**config.mk**
```make
export PLATFORM = asap7
export DESIGN_NAME = root_seq_flat
export DESIGN_NICKNAME = d
export VERILOG_FILES = /design/src/rtl/root_seq_if.sv /design/src/rtl/root_seq.sv /design/src/flat_wrapper.sv
export SDC_FILE = /design/constraint.sdc
export NUM_CORES = 1
export LEC_CHECK = 0
export ABC_AREA = 1
export BUFFER_PORTS_ARGS = -buffer_cell BUFx2_ASAP7_75t_R
export CORE_MARGIN = 1.5
export CORE_UTILIZATION = 54
export CORNER = TC
export CTS_CLUSTER_DIAMETER = 30
export DETAILED_ROUTE_END_ITERATION = 10
export HOLD_SLACK_MARGIN = 6.0
export PLACE_DENSITY = 0.81
export SLEW_MARGIN = 0
export SYNTH_ARGS = -nofsm -noshare
export SYNTH_HDL_FRONTEND = slang
export SYNTH_SLANG_ARGS = --single-unit
```
**constraint.sdc**
```tcl
# times in ps, capacitances in fF
create_clock -name clk -period 338 [get_ports clk]
set_input_delay 16.9 -clock clk [delete_from_list [all_inputs] [get_ports clk]]
set_output_delay 16.9 -clock clk [all_outputs]
set_load 2 [all_outputs]
```
**src/rtl/root_seq_if.sv**
```systemverilog
// Operand/result handshakes plus the shared external adder port for root_seq.
// master = producer/consumer/adder side, slave = the root engine.
// Widths follow the engine parameters; instantiate with the same WIDTH.
interface root_seq_if #(
   parameter int WIDTH = 8,
   parameter int RW    = (WIDTH + 1) / 2,
   parameter int AW    = WIDTH + 4
);
   logic             in_valid;
   logic             in_ready;
   logic [WIDTH-1:0] x_i;
   logic             mode_i;
   logic             out_valid;
   logic             out_ready;
   logic [RW-1:0]    root_o;
   logic [WIDTH-1:0] rem_o;
   logic             busy;
   logic [AW-1:0]    sum_a;
   logic [AW-1:0]    sum_b;
   logic             sum_cin;
   logic [AW-1:0]    sum_out;
   logic             sum_cout;

   modport master (
      output in_valid, x_i, mode_i, out_ready, sum_out, sum_cout,
      input  in_ready, out_valid, root_o, rem_o, busy, sum_a, sum_b, sum_cin
   );

   modport slave (
      input  in_valid, x_i, mode_i, out_ready, sum_out, sum_cout,
      output in_ready, out_valid, root_o, rem_o, busy, sum_a, sum_b, sum_cin
   );
endinterface

```
**src/rtl/root_seq.sv**
```systemverilog
// Sequential floor cube root (mode 0) / square root (mode 1) with remainder.
// Latency accept->out_valid: cube 6*ITC+1, sqrt 2*ITS+1 cycles.
// Accepts only in IDLE; result held until out_ready, in_valid while busy is dropped.
module root_seq #(
   parameter int WIDTH = 8,
   parameter int RW    = (WIDTH + 1) / 2,
   parameter int AW    = WIDTH + 4
) (
   input logic clk,
   input logic rst,
   root_seq_if.slave io
);
   localparam int ITC = (WIDTH + 2) / 3;
   localparam int ITS = (WIDTH + 1) / 2;
   localparam int SW  = $clog2(3 * ITC + 1);
   localparam logic [AW-1:0] ONE = AW'(1);

   typedef enum logic [2:0] {
      S_IDLE, S_DBL, S_C3Q, S_C3Y2, S_C3Y1, S_CMP, S_QUPD, S_DONE
   } state_t;

   state_t           state_q, state_d;
   logic [AW-1:0]    x_q, x_d;      // running remainder
   logic [AW-1:0]    y_q, y_d;      // partial root
   logic [AW-1:0]    q_q, q_d;      // y^2, cube path only
   logic [AW-1:0]    acc_q, acc_d;  // 3q+3y+1 under construction
   logic [SW-1:0]    s_q, s_d;      // bit position of current digit
   logic             mode_q, mode_d;
   logic             take_q, take_d;
   logic             out_valid_q, out_valid_d;
   logic [RW-1:0]    root_q, root_d;
   logic [WIDTH-1:0] rem_q, rem_d;
   logic [AW-1:0]    sum_a, sum_b;
   logic             sum_cin;

   // State and datapath registers; reset abandons any operation in flight.
   always_ff @(posedge clk or posedge rst) begin
      if (rst) begin
         state_q     <= S_IDLE;
         x_q         <= '0;
         y_q         <= '0;
         q_q         <= '0;
         acc_q       <= '0;
         s_q         <= '0;
         mode_q      <= 1'b0;
         take_q      <= 1'b0;
         out_valid_q <= 1'b0;
         root_q      <= '0;
         rem_q       <= '0;
      end else begin
         state_q     <= state_d;
         x_q         <= x_d;
         y_q         <= y_d;
         q_q         <= q_d;
         acc_q       <= acc_d;
         s_q         <= s_d;
         mode_q      <= mode_d;
         take_q      <= take_d;
         out_valid_q <= out_valid_d;
         root_q      <= root_d;
         rem_q       <= rem_d;
      end
   end

   // Next state and adder steering: one adder operation per state, idle adder reads zero.
   always_comb begin
      state_d     = state_q;
      x_d         = x_q;
      y_d         = y_q;
      q_d         = q_q;
      acc_d       = acc_q;
      s_d         = s_q;
      mode_d      = mode_q;
      take_d      = take_q;
      out_valid_d = out_valid_q;
      root_d      = root_q;
      rem_d       = rem_q;
      sum_a       = '0;
      sum_b       = '0;
      sum_cin     = 1'b0;
      case (state_q)
         S_IDLE: begin
            if (io.in_valid) begin
               x_d     = AW'(io.x_i);
               y_d     = '0;
               q_d     = '0;
               take_d  = 1'b0;
               mode_d  = io.mode_i;
               s_d     = io.mode_i ? SW'(2 * (ITS - 1)) : SW'(3 * (ITC - 1));
               state_d = S_DBL;
            end
         end
         S_DBL: begin
            y_d     = y_q << 1;
            q_d     = q_q << 2;
            take_d  = 1'b0;
            state_d = mode_q ? S_CMP : S_C3Q;
         end
         S_C3Q: begin
            sum_a   = q_q;
            sum_b   = q_q << 1;
            acc_d   = io.sum_out;
            state_d = S_C3Y2;
         end
         S_C3Y2: begin
            sum_a   = acc_q;
            sum_b   = y_q << 1;
            acc_d   = io.sum_out;
            state_d = S_C3Y1;
         end
         S_C3Y1: begin
            sum_a   = acc_q;
            sum_b   = y_q;
            sum_cin = 1'b1;
            acc_d   = io.sum_out;
            state_d = S_CMP;
         end
         S_CMP: begin
            // x - (delta << s) as x + ~(delta << s) + 1; carry-out means no borrow
            sum_a   = x_q;
            sum_b   = mode_q ? ~(((y_q << 1) | ONE) << s_q) : ~(acc_q << s_q);
            sum_cin = 1'b1;
            if (io.sum_cout) begin
               x_d    = io.sum_out;
               take_d = 1'b1;
               y_d    = y_q | ONE;
            end
            if (!mode_q) begin
               state_d = S_QUPD;
            end else if (s_q == '0) begin
               state_d = S_DONE;
            end else begin
               s_d     = s_q - SW'(2);
               state_d = S_DBL;
            end
         end
         S_QUPD: begin
            // (y+1)^2 = y^2 + 2y + 1, using the even y from before the digit was set
            if (take_q) begin
               sum_a   = q_q;
               sum_b   = (y_q & ~ONE) << 1;
               sum_cin = 1'b1;
               q_d     = io.sum_out;
            end
            if (s_q == '0) begin
               state_d = S_DONE;
            end else begin
               s_d     = s_q - SW'(3);
               state_d = S_DBL;
            end
         end
         S_DONE: begin
            if (!out_valid_q) begin
               out_valid_d = 1'b1;
               root_d      = y_q[RW-1:0];
               rem_d       = x_q[WIDTH-1:0];
            end else if (io.out_ready) begin
               out_valid_d = 1'b0;
               state_d     = S_IDLE;
            end
         end
         default: state_d = S_IDLE;
      endcase
   end

   assign io.in_ready  = (state_q == S_IDLE);
   assign io.busy      = (state_q != S_IDLE);
   assign io.out_valid = out_valid_q;
   assign io.root_o    = root_q;
   assign io.rem_o     = rem_q;
   assign io.sum_a     = sum_a;
   assign io.sum_b     = sum_b;
   assign io.sum_cin   = sum_cin;
endmodule

```
**src/flat_wrapper.sv**
```systemverilog
// flat-port wrapper written by rule: the top's interface ports become plain ports
module root_seq_flat 
#(
   parameter int WIDTH = 8,
   parameter int RW    = (WIDTH + 1) / 2,
   parameter int AW    = WIDTH + 4
)
  (clk, rst, io_in_valid, io_x_i, io_mode_i, io_out_ready, io_sum_out, io_sum_cout, io_in_ready, io_out_valid, io_root_o, io_rem_o, io_busy, io_sum_a, io_sum_b, io_sum_cin);
  root_seq_if #(.WIDTH(WIDTH), .RW(RW), .AW(AW)) io_i ();
  input logic clk;
  input logic rst;
  input wire logic [$bits(io_i.in_valid)-1:0] io_in_valid;
  input wire logic [$bits(io_i.x_i)-1:0] io_x_i;
  input wire logic [$bits(io_i.mode_i)-1:0] io_mode_i;
  input wire logic [$bits(io_i.out_ready)-1:0] io_out_ready;
  input wire logic [$bits(io_i.sum_out)-1:0] io_sum_out;
  input wire logic [$bits(io_i.sum_cout)-1:0] io_sum_cout;
  output wire logic [$bits(io_i.in_ready)-1:0] io_in_ready;
  output wire logic [$bits(io_i.out_valid)-1:0] io_out_valid;
  output wire logic [$bits(io_i.root_o)-1:0] io_root_o;
  output wire logic [$bits(io_i.rem_o)-1:0] io_rem_o;
  output wire logic [$bits(io_i.busy)-1:0] io_busy;
  output wire logic [$bits(io_i.sum_a)-1:0] io_sum_a;
  output wire logic [$bits(io_i.sum_b)-1:0] io_sum_b;
  output wire logic [$bits(io_i.sum_cin)-1:0] io_sum_cin;
  assign io_i.in_valid = io_in_valid;
  assign io_i.x_i = io_x_i;
  assign io_i.mode_i = io_mode_i;
  assign io_i.out_ready = io_out_ready;
  assign io_i.sum_out = io_sum_out;
  assign io_i.sum_cout = io_sum_cout;
  assign io_in_ready = io_i.in_ready;
  assign io_out_valid = io_i.out_valid;
  assign io_root_o = io_i.root_o;
  assign io_rem_o = io_i.rem_o;
  assign io_busy = io_i.busy;
  assign io_sum_a = io_i.sum_a;
  assign io_sum_b = io_i.sum_b;
  assign io_sum_cin = io_i.sum_cin;
  root_seq #(.WIDTH(WIDTH), .RW(RW), .AW(AW)) u_core (.clk(clk), .rst(rst), .io(io_i));
endmodule
```
==> results of run 1 <==
[layout make-up]
class,count,area [µm²]
Tap cell,86,2.508
Clock inverter,6,0.7582
Clock buffer,10,1.094
Timing Repair Buffer,178,15.24
Inverter,80,3.820
Fill cell,667,41.45
Tie cell,69,3.018
Sequential cell,69,26.16
Multi-Input combinational cell,414,43.89
[power breakdown]
group / internal [µW] / leakage (µW) / total [µW] / switching, µW
clock network: 67.4 / 0.00197 / 169 / 102
registers: 351 / 0.0109 / 432 / 81.3
logic: 602 / 0.0648 / 1410 / 808
total: 1020 / 0.0777 / 2010 / 991
[final timing paths]
kind,startpoint,endpoint,slack (ps),cells past startpoint
setup / recovery,u_core.s_q[0],io_sum_b[2],-12,8
hold / removal,io_sum_out[3],u_core.q_q[3],8,4
setup reg to reg,u_core.state_q[0],u_core.acc_q[6],7,8
hold reg to reg,u_core.acc_q[11],u_core.acc_q[11],70,2
max in group asynchronous,rst,u_core.io.root_o[3],206,5
min in group asynchronous,rst,u_core.y_q[1],15,4
[cell usage after synthesis, types with 6 or more instances]
| master | count |
|---|---|
| AND3x1 | 23 |
| INVx2 | 6 |
| AOI21x1 | 29 |
| NAND2x1 | 47 |
| AO221x1 | 9 |
| OAI21x1 | 48 |
| BUFx2 | 25 |
| DFFASRHQNx1 | 69 |
| AOI221x1 | 8 |
| INVx1 | 71 |
| NOR2x1 | 55 |
| AO22x1 | 28 |
| OR3x1 | 12 |
| AO21x1 | 77 |
| BUFx3 | 9 |
| OA21x2 | 14 |
| AND2x2 | 33 |
[critical path, delay by kind of cell (launching register included)]
kind,cells,cell delay [ps]
buffers and inverters,3,84
and+or+nand+nor,3,74
AOI/OAI and AO/OA,2,44
DFF,1,63
[cells by family (layout without fill, tap and decap cells)]
group,after synthesis,after routing
xor gates and xnor gates,3,3
buffers and inverters,122,274
and+or+nand+nor,190,191
AOI/OAI and AO/OA,220,220
DFF,69,69
other,1,69
[sequential cells by signal (all words and copies together) (netlist names)]
register             cells
u_core.io.out_valid      1
u_core.io.root_o         4
u_core.io.rem_o          8
u_core.state_q           3
u_core.y_q              12
u_core.q_q              12
u_core.acc_q            12
u_core.mode_q            1
u_core.x_q              12
u_core.s_q               4
[metal layers]
metal / routed length (µm) / share of wire
M7: 0 / 0
M3: 1027 / 0.50
M4: 297 / 0.14
M6: 0 / 0
M5: 92 / 0.045
M2: 631 / 0.31
[through the flow]
stage	instance area [µm²]	setup slack, ps	setup TNS [ps]	total power [µW]	utilization
3_5_place_dp	85.79	28.15	0	1672	0.6220
5_1_grt	96.48	-20.68	-196.3	2071	0.6995
6_report	96.48	-12.34	-53.11	2011	0.6995
3_3_place_gp	85.79	33.93	0	1658	0.6220
2_1_floorplan	79.62	67.83	0	1479	-
4_1_cts	94.76	-15.07	-106.6	1944	0.6870
[timing repair]
item                                    in CTS  in global routing
cloned                                       4                  0
setup buffers                               19                  5
endpoints found under the hold margin       78                  4
pin swaps                                   19                 22
resized for setup                           36                 36
hold buffers                                52                  4
endpoints found under the setup margin      23                 24
==> key figures, run 1 <==
Status
  • Status: finished, violations left
  • Failing checks: setup timing

Synth
  • Ys Warns: 1
  • Flops & latches, synth: 69
  • Largest family of logic cells by synthesized area: compound AO/OA/AOI/OAI gates
  • Post-synth top area share: 0.3413
  • Seq/Total Area, Yosys: 0.3413
  • Largest cells by area after synthesis: DFFASRHQNx1, AO21x1, OAI21x1
  • Avg Inst Size Synth: 0.1267 µm²
  • Compound-gate portion of the synthesized area: 0.3213
  • Adder-cell share of the synthesized area: 0
  • Simple-Gate Fraction of Synth Area: 0.2325
  • Ys async rst share: 1.000
  • Area share of xor/xnor cells in the synthesized design: 0.006277
  • Leading area contributor after synthesis: DFFASRHQNx1
  • Top_reg_cell synth: DFFASRHQNx1
  • Cell count after synthesis: between 600 and 700
  • Distinct cells, synth: 35
  • Cell Area, Synth: 76.65 µm²

Global routing
  • Pin count of the biggest net entering global routing: 38
  • GR Util M3: 0.2249
  • Tot GR Track Use: 0.1101
  • M4 global-route usage: 0.03950
  • First-pass GRT wire length: 3165 µm
  • Gr ovfl total: 0
  • M2 Use GR: 0.2351
  • Vias in the first global route: 6,051
  • Layer with the highest usage: M2

Routing
  • Via density: between 7 and 8
  • Via count: 6,699
  • First-pass DRT Iterations: 4
  • Initial DRC count: 178
  • Routed len/inst: between 2 and 2.5 µm
  • Antenna-violating nets left: 0
  • DRC violations left: 0
  • Routed WL: 2049 µm

STA
  • Tcrit/Tclk final: 1.037
  • Slew Limit Fails: 0
  • Finish-stage setup viols: 8
  • RSZ-0062 raised after global routing: true
  • Worst hold slack: 7.922 ps
  • Clk_skew: between 4 and 5 ps
  • Final Hold Fails: 0
  • Tmin final: 350.3 ps
  • Fin worst setup slack: -12.34 ps
  • Max Clock Freq: 2854 MHz
  • Max-slew headroom: 0.4203
  • Least-Margin Pin Slew: around 190 ps

Clock network
  • CTS clock-pin slew for the worst setup and hold paths: 26 ps
  • Clock sinks: 69
  • Clock Latency Late Sink: 66 ps
  • H-tree depth: 3
  • CTS tree: built
  • Max Root-Sink Buffers: 2
  • Root Buffer: BUFx4
  • CTS Buf Count: 9

Power
  • Pwr Density: 20,840 nW/µm²
  • Static Leak: slightly below 0.08 µW
  • Peak supply drop: slightly below 0.007 V

Die
  • Chip Height: about 15 µm
  • Num rows: 43
  • Effective utilization at floorplan: 0.5557
  • Core ar.: roughly 140 µm²
  • Die Width: roughly 15 µm
  • Full die area: 222.4 µm²
  • Io pins: 66

Critical path
  • CP endpoint kind: output pin
  • CP peak stage delay: 63 ps
  • Crit path DAT: 333 ps
  • Startpoint Class: flop
  • CP max-delay cell: DFFASRHQNx1
  • Critical path type: flop to output pin
  • CP max FO: 5
  • Worst Path Required: 321 ps
  • Crit path cell chain: BUFx6f -> BUFx4 -> NAND2x1 -> AO21x1 -> AOI21x1 -> OR3x1 -> NAND3x1 -> BUFx3

Run
  • Max_cap viols: 0

Placed design
  • Hpwl dp: 1436 µm
  • Number of I/O port buffers: 65
  • Gp weighted congestion: slightly below 0.6
  • Placed Cells: 812

Finish
  • Share of cells above drive strength 1: 0.3535
  • Antenna cells: 0
  • Fin nets: 847
  • Commonest non-fill, non-tap cell in the layout: BUFx2
  • Most frequent cells in the layout: BUFx2, AO21x1, DFFASRHQNx1, TIEHIx1, INVx1
  • Synthesis-to-finish area growth: 25.87%
  • Finished Layout Cells: 912

Min path
  • Hold Crit Class: input pin to flop
Note: power is estimated with default switching activity, not from simulation.
==> run 2, diff against run 1 <==
- CORE_UTILIZATION: 54 -> 50
- PLACE_DENSITY: 0.81 -> 0.76
==> run 2 against run 1 <==
The run still ends with setup timing unresolved. Non-clock buffer count decreased by 5. Register-to-register slack improved by 3 ps. Clock power decreased by 4%. Combinational power about the same. Routed wire length decreased by 1.5%. Sequential share of layout area about the same. Clock-buffer cell count increased by 2. Setup slack improved by 8.5 ps. Cell area decreased by 0.14%. Fmax increased by 2.5%. Critical path type unchanged. Largest power group unchanged.
==> key figures, run 2 (synthesis gave the netlist of run 1 again) <==
Routing
  • Via count: 6,611 (-1.3%)
  • Via density: 7.265 (-1.1%)
  • WL M2: 628 µm (-0.48%)
  • Routed len/inst: 2.219 µm (-1.2%)
  • First-pass DRT Iterations: 4 (unchanged)
  • Wire length on M3: 1032 µm (+0.49%)
  • DRC violations left: 0 (unchanged)
  • Initial DRC count: 155 (-13%)
  • Routed WL: 2019 µm (-1.5%)
  • Antenna-violating nets left: 0 (unchanged)
  • Routed wl M4: 281 µm (-5.4%)

Global routing
  • Vias in the first global route: 5,920 (-2.2%)
  • Gr ovfl total: 0 (unchanged)
  • First-pass GRT wire length: 3082 µm (-2.6%)
  • Tot GR Track Use: 0.1046 (-0.005420)
  • Pin count of the biggest net entering global routing: 36 (-5.3%)

Power
  • Reg power frac: 0.220 (+0.005)
  • Combinational share of power: 0.698 (-0.003)
  • Sw Share: 0.4905 (-0.002220)
  • Clk pwr share: 0.081 (-0.003)
  • Static Leak: 0.07651 µW (-1.6%)
  • Total power: 1991 µW (-1.0%)
  • Internal: 1014 µW (-0.56%)
  • Peak supply drop: 0.005956 V (-14%)
  • Pwr Density: 20,660 nW/µm² (-0.86%)
  • Sw Pwr: 976.4 µW (-1.4%)

Critical path
  • Crit path DAT: 325 ps (-8 ps)
  • CP max FO: 13 (+8)
  • Worst R2R Setup Slack: 10 ps (+3 ps)
  • Startpoint Class: flop
  • CP endpoint kind: output pin
  • Critical path type: flop to output pin
  • Worst Path Required: 321 ps (about the same)

Die
  • Chip Height: 15.38 µm (+3.1%)
  • Effective utilization at floorplan: 0.5101 (-0.04557)
  • Die Width: 15.38 µm (+3.1%)
  • Full die area: 236.6 µm² (+6.4%)
  • Num rows: 45 (+4.7%)
  • Io pins: 66 (unchanged)
  • Core ar.: 150.2 µm² (+8.9%)

Finish
  • Area of the multi-input gates: 44.64 µm² (+1.7%)
  • Finished Layout Cells: 910 (-0.22%)
  • Fill count: 790 (+18%)
  • Most frequent cells in the layout: BUFx2, AO21x1, DFFASRHQNx1, TIEHIx1, INVx1
  • Antenna cells: 0 (unchanged)
  • Fin nets: 842 (-0.59%)
  • Seq. cell area: 26.16 µm² (unchanged)
  • Commonest non-fill, non-tap cell in the layout: BUFx2
  • Share of cells above drive strength 1: 0.3585 (+0.005026)
  • Fin util: 0.6412 (-0.05823)
  • Synthesis-to-finish area growth: 25.70%

STA
  • Final setup TNS: -10.32 ps (+42.79 ps)
  • Least-Margin Pin Slew: 166.3 ps (-19.20 ps)
  • Final Hold Fails: 0 (unchanged)
  • Slew Limit Fails: 0 (unchanged)
  • Tmin final: 341.9 ps (-8.454 ps)
  • Max-slew headroom: 0.4803 (+0.05999)
  • Max Clock Freq: 2925 MHz (+2.5%)
  • Finish-stage setup viols: 5 (-3)
  • RSZ-0062 raised after global routing: true
  • Clk_skew: 4.258 ps (-0.2664 ps)
  • Fin worst setup slack: -3.887 ps (+8.454 ps)
  • Tcrit/Tclk final: 1.012 (-0.02501)

Status
  • Status: finished, violations left
  • Failing checks: setup timing

Placed design
  • Gp weighted congestion: 0.5789 (-2.5%)
  • Hpwl dp: 1423 µm (-0.88%)
  • Placed Cells: 814 (+0.25%)
  • Number of I/O port buffers: 65 (unchanged)

Clock network
  • CTS tree: built
  • H-tree depth: 3 (unchanged)
  • Clock sinks: 69 (unchanged)
  • CTS Buf Count: 9 (unchanged)
  • Root Buffer: BUFx4
  • CTS clock-pin slew for the worst setup and hold paths: 24 ps (-3 ps)
  • Max Root-Sink Buffers: 2 (unchanged)
  • Clock Latency Late Sink: 64 ps (-2 ps)

Min path
  • Hold Crit Class: input pin to flop

Run
  • Max_cap viols: 0 (unchanged)
==> run 2: changes by cell type in the layout (fill, tap and decap cells not counted), moves of 2 or more <==
| cell | delta |
|---|---|
| BUFx2 | +9 |
| NAND2x1 | -6 |
| AND3x2 | -2 |
| AO22x2 | -2 |
| BUFx4f | +3 |
| BUFx3 | -10 |
| NAND2x2 | +6 |
| NOR2x2 | +5 |
| NOR2x1 | -5 |
| BUFx6f | -4 |
| AO22x1 | +2 |
==> run 2: layout make-up <==
type | count | area share
clock buffer | 12 | 0.01392
tap | 90 | 0.02724
tie | 69 | 0.03133
clock inverter | 3 | 0.002573
sequential | 69 | 0.2715
inverter | 80 | 0.03965
multi-input combinational | 414 | 0.4634
timing repair buffer | 173 | 0.1504
==> run 2: repair_timing <==
| item | CTS | global route |
|---|---|---|
| setup endpoints to repair | 21 | 17 |
| setup buffers | 10 | 10 |
| resized for setup | 24 | 39 |
| gates cloned | 2 | 2 |
| endpoints found under the hold margin | 77 | 4 |
| pin swaps | 11 | 25 |
| hold buffers | 53 | 4 |
==> run 2: metrics by stage <==
stage	setup slack [ps]	hold WS [ps]	cell area, µm²
after floorplan	67.83	27.57	79.62
after global placement	22.88	47.13	85.85
after detailed placement	14.31	47.65	85.85
after CTS	-15.68	6.037	93.33
after global routing	-16.81	6.186	96.34
final	-3.887	10.14	96.34
==> run 2: layer usage <==
layer / global-route usage / share of wire / vias up
M1: - / - / 2382
M2: 0.2339 / 0.31 / 3593
M3: 0.2202 / 0.51 / 549
M4: 0.02443 / 0.14 / 87
M5: 0.02763 / 0.038 / 0
M6: 0 / 0 / 0
M7: 0 / 0 / -
==> run 2: final timing paths <==
path,start,end,cells past startpoint
worst max-delay path,u_core.s_q[0],io_sum_b[8],10
worst min-delay path,io_sum_out[11],u_core.q_q[11],4
worst max register to register,u_core.state_q[1],u_core.acc_q[6],7
worst min register to register,u_core.y_q[11],u_core.y_q[11],2
max in group asynchronous,rst,u_core.io.out_valid,5
min in group asynchronous,rst,u_core.io.root_o[3],4
==> run 2: power groups by stage <==
stage	combinational, µW	clock, µW	sequential (µW)
detailed placement	1230	0	441
global placement	1220	0	440
finish	1390	162	439
global route	1450	173	444
floorplan	1050	0	427
CTS	1300	164	436
==> run 2: critical path, stage by stage (launching register included) <==
cell and delay [ps]:
DFFASRHQNx1 63, BUFx6f 27, BUFx12f 25, NAND2x2 15
OA21x2 28, OAI21x1 11, OAI21x1 16, NOR2x1 14
OAI21x1 18, NAND2x1 11, BUFx3 20
